===== src/rtl/serial_adder_ctrl_pkg.sv =====
// serial_adder_ctrl_pkg
//   Shared definitions for the bit-serial adder controller: FSM state type
//   and the legacy-compatible state encodings. Encoding 2'd3 is never
//   entered; the controller's default branch returns it to S_IDLE.
package serial_adder_ctrl_pkg;

  typedef logic [1:0] state_t;

  localparam state_t S_IDLE  = 2'd0;
  localparam state_t S_SHIFT = 2'd1;
  localparam state_t S_DONE  = 2'd2;

endpackage


===== src/rtl/serial_fa_cell.sv =====
// serial_fa_cell
//   Combinational 1-bit full adder made of two half adders plus an OR for
//   the carry. This is the single shared add cell the controller sequences.
//   Ports:
//     a, b : operand bits
//     ci   : carry in
//     s    : sum bit
//     co   : carry out
module serial_fa_cell (
  input  logic a,
  input  logic b,
  input  logic ci,
  output logic s,
  output logic co
);

  logic s1;
  logic c1;
  logic c2;

  serial_ha u_ha0 (
    .x (a),
    .y (b),
    .s (s1),
    .c (c1)
  );

  serial_ha u_ha1 (
    .x (s1),
    .y (ci),
    .s (s),
    .c (c2)
  );

  // The two partial carries are never both 1, so OR completes the full add.
  assign co = c1 | c2;

endmodule


===== src/rtl/serial_ha.sv =====
// serial_ha
//   Combinational 1-bit half adder, the building block of serial_fa_cell.
//   Ports:
//     x, y : addend bits
//     s    : sum bit   (x ^ y)
//     c    : carry bit (x & y)
module serial_ha (
  input  logic x,
  input  logic y,
  output logic s,
  output logic c
);

  assign s = x ^ y;
  assign c = x & y;

endmodule


===== src/rtl/serial_adder_ctrl.sv =====
// serial_adder_ctrl
//   Bit-serial WIDTH-bit adder controller. On an accepted start it latches
//   a, b and cin, then performs one full-add per clock (LSB first) through a
//   single serial_fa_cell. After WIDTH cycles it registers {cout,sum} and
//   pulses done for one cycle.
//   Ports:
//     clk    : rising-edge clock
//     rst_n  : asynchronous active-low reset
//     start  : request pulse, sampled only while ready=1
//     a, b   : operands, sampled with start
//     cin    : carry-in, sampled with start
//     ready  : can accept start (IDLE or DONE)
//     busy   : addition in progress (SHIFT)
//     done   : one-cycle pulse, sum/cout valid
//     sum    : result, held until the next operation completes
//     cout   : final carry, held with sum
module serial_adder_ctrl
  import serial_adder_ctrl_pkg::*;
#(
  parameter  int WIDTH = 8,
  localparam int CNT_W = $clog2(WIDTH)
) (
  input  logic             clk,
  input  logic             rst_n,
  input  logic             start,
  input  logic [WIDTH-1:0] a,
  input  logic [WIDTH-1:0] b,
  input  logic             cin,
  output logic             ready,
  output logic             busy,
  output logic             done,
  output logic [WIDTH-1:0] sum,
  output logic             cout
);

  localparam logic [CNT_W-1:0] LAST = CNT_W'(WIDTH - 1);

  state_t           state;
  logic [WIDTH-1:0] a_sh;
  logic [WIDTH-1:0] b_sh;
  logic [WIDTH-1:0] sum_sh;
  logic             carry;
  logic [CNT_W-1:0] cnt;

  logic             fa_s;
  logic             fa_c;

  serial_fa_cell u_fa (
    .a  (a_sh[0]),
    .b  (b_sh[0]),
    .ci (carry),
    .s  (fa_s),
    .co (fa_c)
  );

  assign ready = (state == S_IDLE) || (state == S_DONE);
  assign busy  = (state == S_SHIFT);
  assign done  = (state == S_DONE);

  always_ff @(posedge clk or negedge rst_n) begin
    if (!rst_n) begin
      state  <= S_IDLE;
      a_sh   <= '0;
      b_sh   <= '0;
      sum_sh <= '0;
      carry  <= 1'b0;
      cnt    <= '0;
      sum    <= '0;
      cout   <= 1'b0;
    end else begin
      case (state)
        S_IDLE, S_DONE: begin
          if (start) begin
            a_sh   <= a;
            b_sh   <= b;
            carry  <= cin;
            cnt    <= '0;
            sum_sh <= '0;
            state  <= S_SHIFT;
          end else begin
            state  <= S_IDLE;
          end
        end
        S_SHIFT: begin
          a_sh   <= a_sh >> 1;
          b_sh   <= b_sh >> 1;
          sum_sh <= {fa_s, sum_sh[WIDTH-1:1]};
          carry  <= fa_c;
          if (cnt == LAST) begin
            // Result is taken from the cell outputs directly so the final
            // bit lands in sum on the same edge as the move to DONE; the
            // counter parks at LAST rather than wrapping.
            sum   <= {fa_s, sum_sh[WIDTH-1:1]};
            cout  <= fa_c;
            state <= S_DONE;
          end else begin
            cnt   <= cnt + 1'b1;
          end
        end
        default: state <= S_IDLE;
      endcase
    end
  end

endmodule


===== config.mk =====
export PLATFORM = asap7
export DESIGN_NAME = serial_adder_ctrl
export DESIGN_NICKNAME = d
export VERILOG_FILES = /design/src/rtl/serial_adder_ctrl_pkg.sv /design/src/rtl/serial_fa_cell.sv /design/src/rtl/serial_ha.sv /design/src/rtl/serial_adder_ctrl.sv
export SDC_FILE = /design/constraint.sdc
export NUM_CORES = 1
export LEC_CHECK = 0
export ABC_CLOCK_PERIOD_IN_PS = 310
export BUFFER_PORTS_ARGS = -buffer_cell BUFx2_ASAP7_75t_R
export CORE_AREA = 1 1 9.7 9.9
export CORNER = TC
export CTS_CLUSTER_SIZE = 28
export DETAILED_ROUTE_END_ITERATION = 16
export DIE_AREA = 0 0 10.7 10.9
export MAX_ROUTING_LAYER = M5
export SLEW_MARGIN = 10
export SYNTH_ARGS = -nofsm -noshare
export SYNTH_HDL_FRONTEND = slang
export SYNTH_SLANG_ARGS = --single-unit

===== constraint.sdc =====
# times in ps, capacitances in fF
create_clock -name clk -period 310 [get_ports clk]
set_clock_uncertainty 15 [all_clocks]
set_input_delay 15.5 -clock clk [delete_from_list [all_inputs] [get_ports clk]]
set_output_delay 15.5 -clock clk [all_outputs]
set_load 0.5 [all_outputs]

==> impl_summary.md, run 1 <==
Global routing
For this run the aggregate overflow at the end of global routing stands at 0. The via count of the first global-routing pass came to 1777. For this run, the total global-route usage over all layers was measured as 0.06941. The global-route wire length before repair is between 800 and 900 µm. The maximum number of pins on one net before global-route repair is 39.

Critical path
The buffers plus inverters on the worst setup path is 3. The endpoint identified for the worst register-to-register timing path is a_sh[7]. The setup check on the worst reg-to-reg path leaves a slack of 44 ps.

The start of the worst register-to-register path is state[0]. For this design, the slowest cell found on the critical path is DFFASRHQNx1_ASAP7_75t_R. The worst setup path is of the reg -> out kind. The worst setup path is launched from a flip-flop. Of all nets on the critical path, the largest fanout is 19.

The signal on the critical path passes through BUFx3 > NAND2x2 > INVx5 > BUFx2. The delay of the slowest cell on the worst path is 68 ps. The worst register-to-register path has a depth of 5. The sort of element at the end of the critical path is a primary output.

The required time at the worst-slack endpoint is ~280 ps. At the worst endpoint, the arrival time is 251 ps. The critical path's top delay family is buffers and inverters.

Die
The initial core utilization is 0.3445. During I/O placement, the number of pins put on the boundary was 32. The die height is around 11 µm. In this run the horizontal extent of the chip is 10.70 µm. The die covers roughly 120 µm².

The floorplan step defined a core boundary enclosing 74.65 µm². The cell row count is 32.

Synthesis
The top cell type by total area after synthesis is DFFASRHQNx1_ASAP7_75t_R. The synthesized area is ~26 µm². For this run, the register share of the synthesized area comes to 0.5601. After synthesis, the share of flip-flops with an asynchronous set or reset is 1.000.

The fraction of post-synthesis cell area in the top cell type by area is 0.5601. After synthesis, the netlist uses 23 different library cells. The commonest register cell after synthesis is DFFASRHQNx1_ASAP7_75t_R.

The count of yosys warnings during synthesis is 1. The most common cell in the synthesized netlist is DFFASRHQNx1_ASAP7_75t_R. In this run, synthesis produced a sequential element count of 38. By count the netlist is led by DFFASRHQNx1_ASAP7_75t_R (38), INVx1_ASAP7_75t_R (32), AND3x1_ASAP7_75t_R (15), AO221x1_ASAP7_75t_R (15).

The synthesized area per cell is 0.1628 µm². In the post-synthesis netlist, the biggest area contributors are DFFASRHQNx1_ASAP7_75t_R (56%), AO221x1_ASAP7_75t_R (8.5%), INVx1_ASAP7_75t_R (5.4%). The cell count after synthesis is 158.

Timing
The relative slew slack is 0.4748. The max-slew violation total from the final report is 0. Setup total negative slack on the finished layout was measured at 0 ps.

Subtracting the final worst setup slack from the clock period gives 281.1 ps. Setup violations remaining at the end of the flow were counted as 0. Setup repair after global routing left no endpoint under its margin. At the pin with the least slew margin, the transition time is 168.1 ps. The maximum achievable frequency is 3557 MHz.

The final-report hold violation count is 0. The final cycle utilization of the critical path is 0.9069.

Final layout
The number of antenna diodes in the final layout is 0. Of the cells placed in the final design, the portion with a size suffix greater than 1 is 0.3270. The finished cells cover 34.12 µm². In the final design database the tool counted 285 nets.

After the flow finishes, the layout carries non-filler instances totaling ~330. Counting the fill cells in the layout gives 380. The area growth from synthesis to layout is 32.65%.

Clock network
The clock root buffer is BUFx2_ASAP7_75t_R. The H-tree depth reported by CTS is 2. TritonCTS built the clock tree. The clock latency on the worst-skew pair is 51 ps.

The clock passes through at most 2 buffers. Counting the buffers created by CTS gives 5. The clock drives 38 sinks. Clock-pin slew was measured on the worst setup and hold paths at 33 ps. The post-cts gate resize count is 0.

Placed design
Routability-driven placement finished with a final weighted congestion of 0.5294. Port buffering added 31 buffers. The total half-perimeter wirelength after legalization and detailed placement is 312.3 µm. Counting tap cells, the placed design contains a total of 282 instances. In this run the cell area measured after placement is approximately 31 µm².

Flow run
The count of max-cap constraint violations is 0.

Drt
In the routed layout, each cell is associated on average with a via count of 5.807. The initial DRC count is ~110. Wires add up to 476 µm. The count of nets left with antenna violations once routing finished came out at 0. The number of detailed-route iterations in the first pass is 4. Across all layers, the routed design uses 1899 vias. After detailed routing, the average wire length per cell comes to 1.456 µm.

The remaining design rule violation count is 0.

Pwr
The static leakage is 19.47 nW. For this design the ratio of total power to cell area is 19230 mW/mm². Across the VDD grid, the largest voltage drop is between 0.004 and 0.005 V.

Min path
The path class of the lowest-slack min-delay path is in -> async.

Status
The flow ran to the end, and the final reports show no timing, DRC or antenna violations.
## per-stage QoR
step | hold slack, ps | setup WS [ps] | util | power (mW)
finish | 5.161 | 28.86 | 0.4570 | 0.6560
global route | 4.784 | 16.38 | 0.4570 | 0.6850
CTS | 4.409 | 28.28 | 0.4570 | 0.6603
detailed placement | 30.27 | 40.02 | 0.4115 | 0.5793
global placement | 29.84 | 44.04 | 0.4115 | 0.5765
floorplan | -20.66 | 71.07 | - | 0.5376
## layer usage
metal	routed length (µm)	global-route usage	vias to the layer above
M2	185	0.1225	1052
M1	-	-	723
M6	0	-	0
M7	0	-	-
M3	227	0.09833	97
M4	31	0.01311	27
M5	32	0.02902	0
## repair_timing
| item | CTS | global route |
|---|---|---|
| endpoints found under the hold margin | 55 | 0 |
| hold buffers | 38 | 0 |
| endpoints found under the setup margin | 1 | 0 |
| setup buffers | 1 | 0 |
## power by group
part,leakage [nW],switching (mW),internal (mW)
sequential,6.44,0.0478,0.240
combinational,12.4,0.161,0.137
clock,0.580,0.0431,0.0274
## sequential cells by signal, indices dropped and copies added, names as in the netlist
name	count
carry	1
cnt	3
b_sh	8
a_sh	8
cout	1
sum_sh	7
state	2
sum	8
## cell type report
cell class	instances	area, µm²	share of cell area
tap	64	1.866	0.05470
timing repair buffer	72	5.293	0.1551
inverter	34	1.575	0.04615
sequential	38	14.41	0.4222
clock buffer	6	0.5395	0.01581
multi-input combinational	75	8.777	0.2573
tie	38	1.662	0.04872
## cells in the final DEF, fill, tap and decap left out
cell type                instances
BUFx2_ASAP7_75t_R               74
DFFASRHQNx1_ASAP7_75t_R         38
TIEHIx1_ASAP7_75t_R             38
INVx1_ASAP7_75t_R               32
AND3x1_ASAP7_75t_R              15
AO221x1_ASAP7_75t_R             15
AND4x1_ASAP7_75t_R               9
AOI21x1_ASAP7_75t_R              9
OAI22x1_ASAP7_75t_R              8
AO32x1_ASAP7_75t_R               4
OR3x1_ASAP7_75t_R                3
AO21x1_ASAP7_75t_R               3
BUFx3_ASAP7_75t_R                3
AND2x2_ASAP7_75t_R               2
INVx3_ASAP7_75t_R                1
NAND2x2_ASAP7_75t_R              1
INVx5_ASAP7_75t_R                1
NOR3x1_ASAP7_75t_R               1
NAND2x1_ASAP7_75t_R              1
OA21x2_ASAP7_75t_R               1
XOR2x2_ASAP7_75t_R               1
OA211x2_ASAP7_75t_R              1
FAx1_ASAP7_75t_R                 1
BUFx8_ASAP7_75t_R                1
## cell families (layout without fill, tap and decap cells)
family                   count (synthesis)  in the layout  share of synthesized area
buffers and inverters                   44            112                    0.09694
XOR/XNOR                                 1              1                   0.006236
AND/OR/NAND/NOR                         32             32                     0.1190
AO/OA/AOI/OAI                           41             41                     0.2080
other                                    1             38                   0.001701
flip-flops                              38             38                     0.5601
adder cells (fa/ha/maj)                  1              1                   0.007937
## worst max path at each step
stage,start,slack [ps],depth (start not counted),to
finish,state[1],29,4,busy
global route,state[1],16,4,busy
CTS,state[1],28,4,busy
detailed placement,state[0],40,4,cnt[1]
global placement,state[0],44,4,b_sh[6]
floorplan,state[0],71,4,a_sh[0]
## tightest hold or removal path, stage by stage
cell and delay [ps]:
BUFx2_ASAP7_75t_R 13, BUFx2_ASAP7_75t_R 16, BUFx2_ASAP7_75t_R 70
No activity file was read; power rests on OpenSTA's default activity.
==> run 2: changes to the inputs <==
REMOVE_ABC_BUFFERS = 1   (was default)
==> run 2 against run 1 <==
Worst hold slack worse by 7.3 ps. Highest routed layer unchanged. Cell area stayed put. The run now ends with hold timing unresolved. Sequential share of layout area stayed put. Combinational power hardly changed.
==> impl_summary.md, run 2 (synthesis gave the netlist of run 1 again) <==
Status
The run finished, with violations left. The final reports fail on hold timing.

Critical path
The worst endpoint data arrival time came to 249 ps (-2 ps). The critical path's top delay family is buffers and inverters. The start of the worst register-to-register path is state[0]. The sort of element at the end of the critical path is a primary output. The worst setup path is launched from a flip-flop. The delay of the slowest cell on the worst path is 66 ps (-2 ps).

The critical path goes through BUFx3 > NAND2x2 > INVx5 > BUFx2. The cell depth of the worst flop-to-flop path came to 5 (unchanged). The required time at the worst-slack endpoint was 280 ps (about the same). The buffers plus inverters on the worst setup path came to 3 (unchanged).

The endpoint of the worst-slack reg-to-reg timing path is b_sh[7]. The slack of the worst reg-to-reg path is 47 ps (+3 ps). The slowest cell on the critical path is DFFASRHQNx1_ASAP7_75t_R.

The highest fanout seen on the critical path was 19 (unchanged). The critical path in this run is classified as reg -> out.

Timing
The final-report hold violation count is 2 (+2). The setup violation total in the final timing report is 0 (unchanged). The max-slew violation total from the final report came to 0 (unchanged). The final critical-path required period was 279.5 ps (-1.670 ps).

The final hold slack is -2.163 ps (-7.324 ps). The maximum achievable frequency came to 3578 MHz (+0.60%). Setup repair after global routing left no endpoint under its margin.

The final cycle utilization of the critical path was 0.9015 (-0.005388). The relative slew slack is 0.4476 (-0.02729). The final critical-path setup slack was 30.53 ps (+1.670 ps). The setup TNS is 0 ps (unchanged). The transition at the pin with the smallest max-transition slack is 176.8 ps (+8.732 ps).

Clock network
The number of buffers on the longest clock path is 2 (unchanged). The H-tree depth reported by CTS is 2 (unchanged). The clock latency on the worst-skew pair was 52 ps (about the same).

The post-cts gate resize count came to 0 (unchanged). The CTS tree is done. The clock-pin slew of the registers on the worst-case setup and hold paths was 33 ps (about the same). The total clock buffers created by CTS came to 5 (unchanged). The number of clock sinks seen by CTS was 38 (unchanged).

Clock tree synthesis selected as its root buffer the cell BUFx2_ASAP7_75t_R.

Drt
The remaining design rule violation count is 0 (unchanged). The average via count per standard cell is 5.869 (+1.1%). The number of nets with antenna violations after routing is 0 (unchanged).

The number of detailed-route iterations in the first pass came to 4 (unchanged). The wire length per cell after detailed routing is 1.459 µm (+0.21%). The initial DRC count is 80 (-27%). The final wirelength is 477 µm (+0.21%). The vias after detailed routing is 1919 (+1.1%).

Final layout
The share of post-route cells with drive strength above 1 is 0.3270 (unchanged). Leaving out fill and tap cells, the most frequent cells in the layout are BUFx2_ASAP7_75t_R (74), DFFASRHQNx1_ASAP7_75t_R (38), TIEHIx1_ASAP7_75t_R (38). The net total in the final layout is 285 (unchanged).

The final standard cell utilization of the core is 0.4570 (unchanged). The fill cell total of the finished layout is 424 (+12%). The finished layout cell area is 34.12 µm² (unchanged). The largest registers in the layout are a_sh: 8 flops, b_sh: 8 flops, sum: 8 flops.

The count of inserted antenna diode cells is 0 (unchanged). The number of standard cells in the final layout excluding fillers is 327 (unchanged). Leaving out fill and tap cells, the most frequent cell in the layout is BUFx2_ASAP7_75t_R.

The area growth from synthesis to layout is 32.65% (unchanged).

Min path
The worst hold path belongs to the class in -> async.

Global routing
The global routing M2 resource utilization is 0.1213 (-0.001241). The maximum number of pins on one net before global-route repair came to 39 (unchanged). The global-route wire length before repair came to 809 µm (+0.87%). The total global-route track usage came to 0.06955 (+0.0001353). The M4 capacity usage during global routing is 0.01524 (+0.002126).

The via count of the first global-routing pass came to 1832 (+3.1%). The total overflow reported by the global router is 0 (unchanged). The busiest metal layer after global routing is M2. The M3 layer usage reported by global route is 0.09703 (-0.001304).

Placed design
The worst-case setup slack after placement is 40.86 ps (+0.8405 ps). The final estimated routing congestion in global placement is 0.5221 (-1.4%). The total half-perimeter wirelength after legalization and detailed placement was 316.7 µm (+1.4%). The placed cell area came to 30.72 µm² (unchanged). The count of input and output buffers is 31 (unchanged). The post-placement cell count was 282 (unchanged).

Die
The initial core utilization is 0.3445 (unchanged). The number of I/O pins is 32 (unchanged). The die footprint is 116.6 µm² (unchanged). The die height was 10.90 µm (unchanged). The cell row count is 32 (unchanged).

The core region area is 74.65 µm² (unchanged). The die span in x was 10.70 µm (unchanged).

Pwr
The worst voltage drop across the vdd grid is 0.005087 V (+3.9%). The areal power density over the cells is 19280 mW/mm² (+0.24%). The static leakage came to 19.47 nW (unchanged).

Flow run
The count of max-cap constraint violations is 0 (unchanged).
-- run 2: metal layers --
metal / share of wire / vias up / wire length, µm
M1: - / 723 / -
M2: 0.37 / 1056 / 176
M3: 0.48 / 111 / 230
M4: 0.073 / 29 / 35
M5: 0.071 / 0 / 34
M6: 0 / 0 / 0
M7: 0 / - / 0
-- run 2: per-stage QoR --
step | hold slack, ps | power, mW
global placement | 29.89 | 0.5767
floorplan | -20.66 | 0.5120
CTS | 4.740 | 0.6604
detailed placement | 30.32 | 0.5800
global route | 8.265 | 0.6864
finish | -2.163 | 0.6576
-- run 2: worst max-delay path by stage --
stage	startpoint	to	slack (ps)	cells past startpoint
floorplan	state[0]	cnt[2]	18	4
global placement	state[0]	a_sh[4]	44	4
detailed placement	state[0]	cnt[1]	41	4
CTS	state[0]	busy	30	4
global route	state[0]	busy	18	4
finish	state[1]	busy	31	4
-- run 2: layout make-up --
cell class	instances	area (µm²)	share of cell area
tie cells	38	1.662	0.04872
flip-flops and latches	38	14.41	0.4222
clock buffers	6	0.5395	0.01581
well taps	64	1.866	0.05470
inverters	34	1.575	0.04615
multi-input cells	75	8.777	0.2573
repair buffers	72	5.293	0.1551
-- run 2: worst reg2reg max path, stage delays in order, from the launching register on --
cell                     delay (ps)
DFFASRHQNx1_ASAP7_75t_R          74
BUFx3_ASAP7_75t_R                35
NAND2x1_ASAP7_75t_R              23
OA21x2_ASAP7_75t_R               48
AO32x1_ASAP7_75t_R               38
BUFx2_ASAP7_75t_R                19
-- run 2: report_power, final --
group          switching [mW]  internal [mW]  leakage (nW)
clock network          0.0442         0.0274         0.580
registers              0.0476          0.240          6.44
logic                   0.161          0.137          12.4
-- run 2: repair_timing --
action	in CTS	in global routing
hold buffers	38	0
setup buffers	1	0
hold endpoints to repair	55	0
endpoints found under the setup margin	1	0
==> run 3: changes to the inputs <==
CELL_PAD_IN_SITES_DETAIL_PLACEMENT = 0   (was default)
CELL_PAD_IN_SITES_GLOBAL_PLACEMENT = 1   (was default)
CORE_AREA = 1 1 8.6 8.8   (was 1 1 9.7 9.9)
DIE_AREA = 0 0 9.6 9.8   (was 0 0 10.7 10.9)
PLACE_DENSITY_LB_ADDON = 0.1   (was default)
==> run 3 against run 2 <==
The flow now finishes without violations. Die area shrank 19%. Sequential cell count did not move. Core utilization up 14 points. Combinational power rose by 4%. Sequential share of layout area shrank 0.11 points. First-iteration DRC count fell by 34%. Non-clock buffer count increased by 4. Clock power is 7.0% lower. Maximum frequency up 3.6%. Via count is 0.83% lower. Worst hold slack gained 5.4 ps. Routed wire length decreased by 2.3%.
==> impl_summary.md, run 3 (synthesis gave the netlist of run 1 again) <==
Status
The run finished with clean final reports.

Die
The number of I/O pins came to 32 (unchanged). The initial core utilization is 0.4500 (+0.1055). The cell row count is 28 (-13%). The die footprint came to 94.08 µm² (-19%).

The die height is 9.800 µm (-10%). The die span in x was 9.600 µm (-10%). The core region area is 57.15 µm² (-23%).

Timing
The setup violation total in the final timing report is 0 (unchanged). The final hold slack came to 3.267 ps (+5.431 ps). Setup repair after global routing left no endpoint under its margin. The transition at the pin with the smallest max-transition slack is 161.3 ps (-15.53 ps).

The final critical-path required period is 269.8 ps (-9.648 ps). The setup TNS is 0 ps (unchanged). The relative slew slack was 0.4961 (+0.04853).

The final-report hold violation count is 0 (-2). The final cycle utilization of the critical path is 0.8704 (-0.03112). The maximum achievable frequency is 3706 MHz (+3.6%).

The max-slew violation total from the final report was 0 (unchanged).

Critical path
The sort of element at the end of the critical path is a primary output. The required time at the worst-slack endpoint was 280 ps (about the same). The nature of the critical path startpoint is a flip-flop. The worst endpoint data arrival time is 239 ps (-10 ps). The highest fanout seen on the critical path is 19 (unchanged).

By startpoint and endpoint, the worst setup path is classified as reg -> out. The cell depth of the worst flop-to-flop path is 5 (unchanged).

Clock network
The H-tree depth reported by CTS came to 2 (unchanged). The clock latency on the worst-skew pair came to 51 ps (about the same). TritonCTS built the clock tree.

The number of buffers on the longest clock path is 2 (unchanged). The post-cts gate resize count came to 0 (unchanged). The total clock buffers created by CTS is 5 (unchanged). In this run the clock root is driven by a BUFx2_ASAP7_75t_R. The clock-pin slew of the registers on the worst-case setup and hold paths was 32 ps (about the same).

The number of clock sinks seen by CTS is 38 (unchanged).

Drt
The initial DRC count is 53 (-34%). The number of nets with antenna violations after routing is 0 (unchanged). The amount of wire on M4 after detailed routing is 39 µm (+11%).

The sum of M3 wire segment lengths after detailed routing is 228 µm (-0.87%). The M2 layer wirelength in the final routing came to 180 µm (+2.3%). The vias after detailed routing was 1903 (-0.83%). The final wirelength is 466 µm (-2.3%). The number of detailed-route iterations in the first pass is 3 (-1). The remaining design rule violation count was 0 (unchanged). The wire length per cell after detailed routing came to 1.438 µm (-1.4%).

The average via count per standard cell is 5.873 (about the same).

Final layout
In the layout the commonest cells are BUFx2_ASAP7_75t_R (76), DFFASRHQNx1_ASAP7_75t_R (38), TIEHIx1_ASAP7_75t_R (38). The count of inserted antenna diode cells is 0 (unchanged). The library cell used most frequently in the layout, excluding fill and tap cells, is BUFx2_ASAP7_75t_R. The share of post-route cells with drive strength above 1 is 0.3396 (+0.01256). In the final layout, the registers with the most flip-flops are a_sh: 8 flops, b_sh: 8 flops, sum: 8 flops. Compared with the post-synthesis result, the final layout area differs by 32.99%.

The finished layout cell area is 34.20 µm² (+0.26%). The fill cell total of the finished layout is 332 (-22%). The number of standard cells in the final layout excluding fillers is 324 (-0.92%). The net total in the final layout is 289 (+1.4%).

Global routing
The global-route wire length before repair is 787 µm (-2.7%). The maximum number of pins on one net before global-route repair is 39 (unchanged). The total global-route track usage is 0.08348 (+0.01394). The total overflow reported by the global router came to 0 (unchanged). The via count of the first global-routing pass is 1810 (-1.2%).

Pwr
The design internal power came to 0.4102 mW (+1.4%). The proportion of total power due to net switching was 0.3839 (-0.001118). The switching power summed over all nets is 0.2556 mW (+0.95%). The areal power density over the cells came to 19460 mW/mm² (+0.98%). The combinational power share was 0.464 (+0.010). The share of total power in the clock network is 0.100 (-0.009).

The part of the power in registers is 0.436 (about the same). The worst voltage drop across the vdd grid was 0.004324 V (-15%). The static leakage is 19.79 nW (+1.6%).

Placed design
The count of input and output buffers is 31 (unchanged). The placed cell area is 30.57 µm² (-0.47%). The post-placement cell count is 275 (-2.5%). The final estimated routing congestion in global placement was 0.5469 (+4.8%). The total half-perimeter wirelength after legalization and detailed placement was 324.5 µm (+2.5%).

Min path
The number of cells on the worst hold path is 3. In this run the worst hold path is classified as in -> reg.

Flow run
The count of max-cap constraint violations is 0 (unchanged).
[run 3: cell types whose count changed in the layout (fill, tap and decap cells not counted)]
cell               before  now
BUFx8_ASAP7_75t_R       1    0
BUFx3_ASAP7_75t_R       3    7
BUFx2_ASAP7_75t_R      74   76
[run 3: power groups by stage]
stage                     Combinational, mW  Clock [mW]  Sequential (mW)
after floorplan                       0.211           0            0.301
after global placement                0.282           0            0.294
after detailed placement              0.287           0            0.296
after CTS                             0.298      0.0684            0.291
after global routing                  0.327      0.0712            0.295
final                                 0.309      0.0666            0.290
[run 3: what timing repair did]
| item | 4_1_cts | 5_1_grt |
|---|---|---|
| setup buffers | 0 | 4 |
| setup endpoints to repair | 0 | 1 |
| endpoints found under the hold margin | 55 | 0 |
| hold buffers | 38 | 0 |
[run 3: per-layer routing]
layer	part of all wire	global-route usage
M2	0.39	0.1430
M3	0.49	0.1239
M4	0.084	0.02595
M5	0.039	0.02230
M6	0	-
M7	0	-
[run 3: area by class of cell]
cell class | count | area, µm² | area share
sequential | 38 | 14.41 | 0.4211
inverter | 34 | 1.575 | 0.04604
clock buffer | 7 | 0.5103 | 0.01492
tie | 38 | 1.662 | 0.04859
tap | 56 | 1.633 | 0.04774
timing repair buffer | 76 | 5.642 | 0.1650
multi-input combinational | 75 | 8.777 | 0.2566
[run 3: per-stage QoR]
stage	worst slack, ps	util	total power, mW
6_report	40.18	0.5985	0.6658
5_1_grt	28.38	0.5985	0.6932
4_1_cts	7.002	0.5923	0.6570
3_5_place_dp	63.37	0.5349	0.5833
3_3_place_gp	64.18	0.5349	0.5763
2_1_floorplan	17.55	-	0.5120
[run 3: critical path: stages (launching register included)]
cell                     delay (ps)
DFFASRHQNx1_ASAP7_75t_R          85
INVx3_ASAP7_75t_R                29
NAND2x2_ASAP7_75t_R              28
INVx5_ASAP7_75t_R                19
BUFx2_ASAP7_75t_R                24
[run 3: final timing paths]
path / from / to / slack (ps)
worst max-delay path: state[0] / busy / 40
worst min-delay path: start / cnt[0] / 3
worst max register to register: state[0] / b_sh[7] / 46
worst min register to register: cout / cout / 41
max in group asynchronous: rst_n / b_sh[7] / 239
min in group asynchronous: rst_n / sum[1] / 5
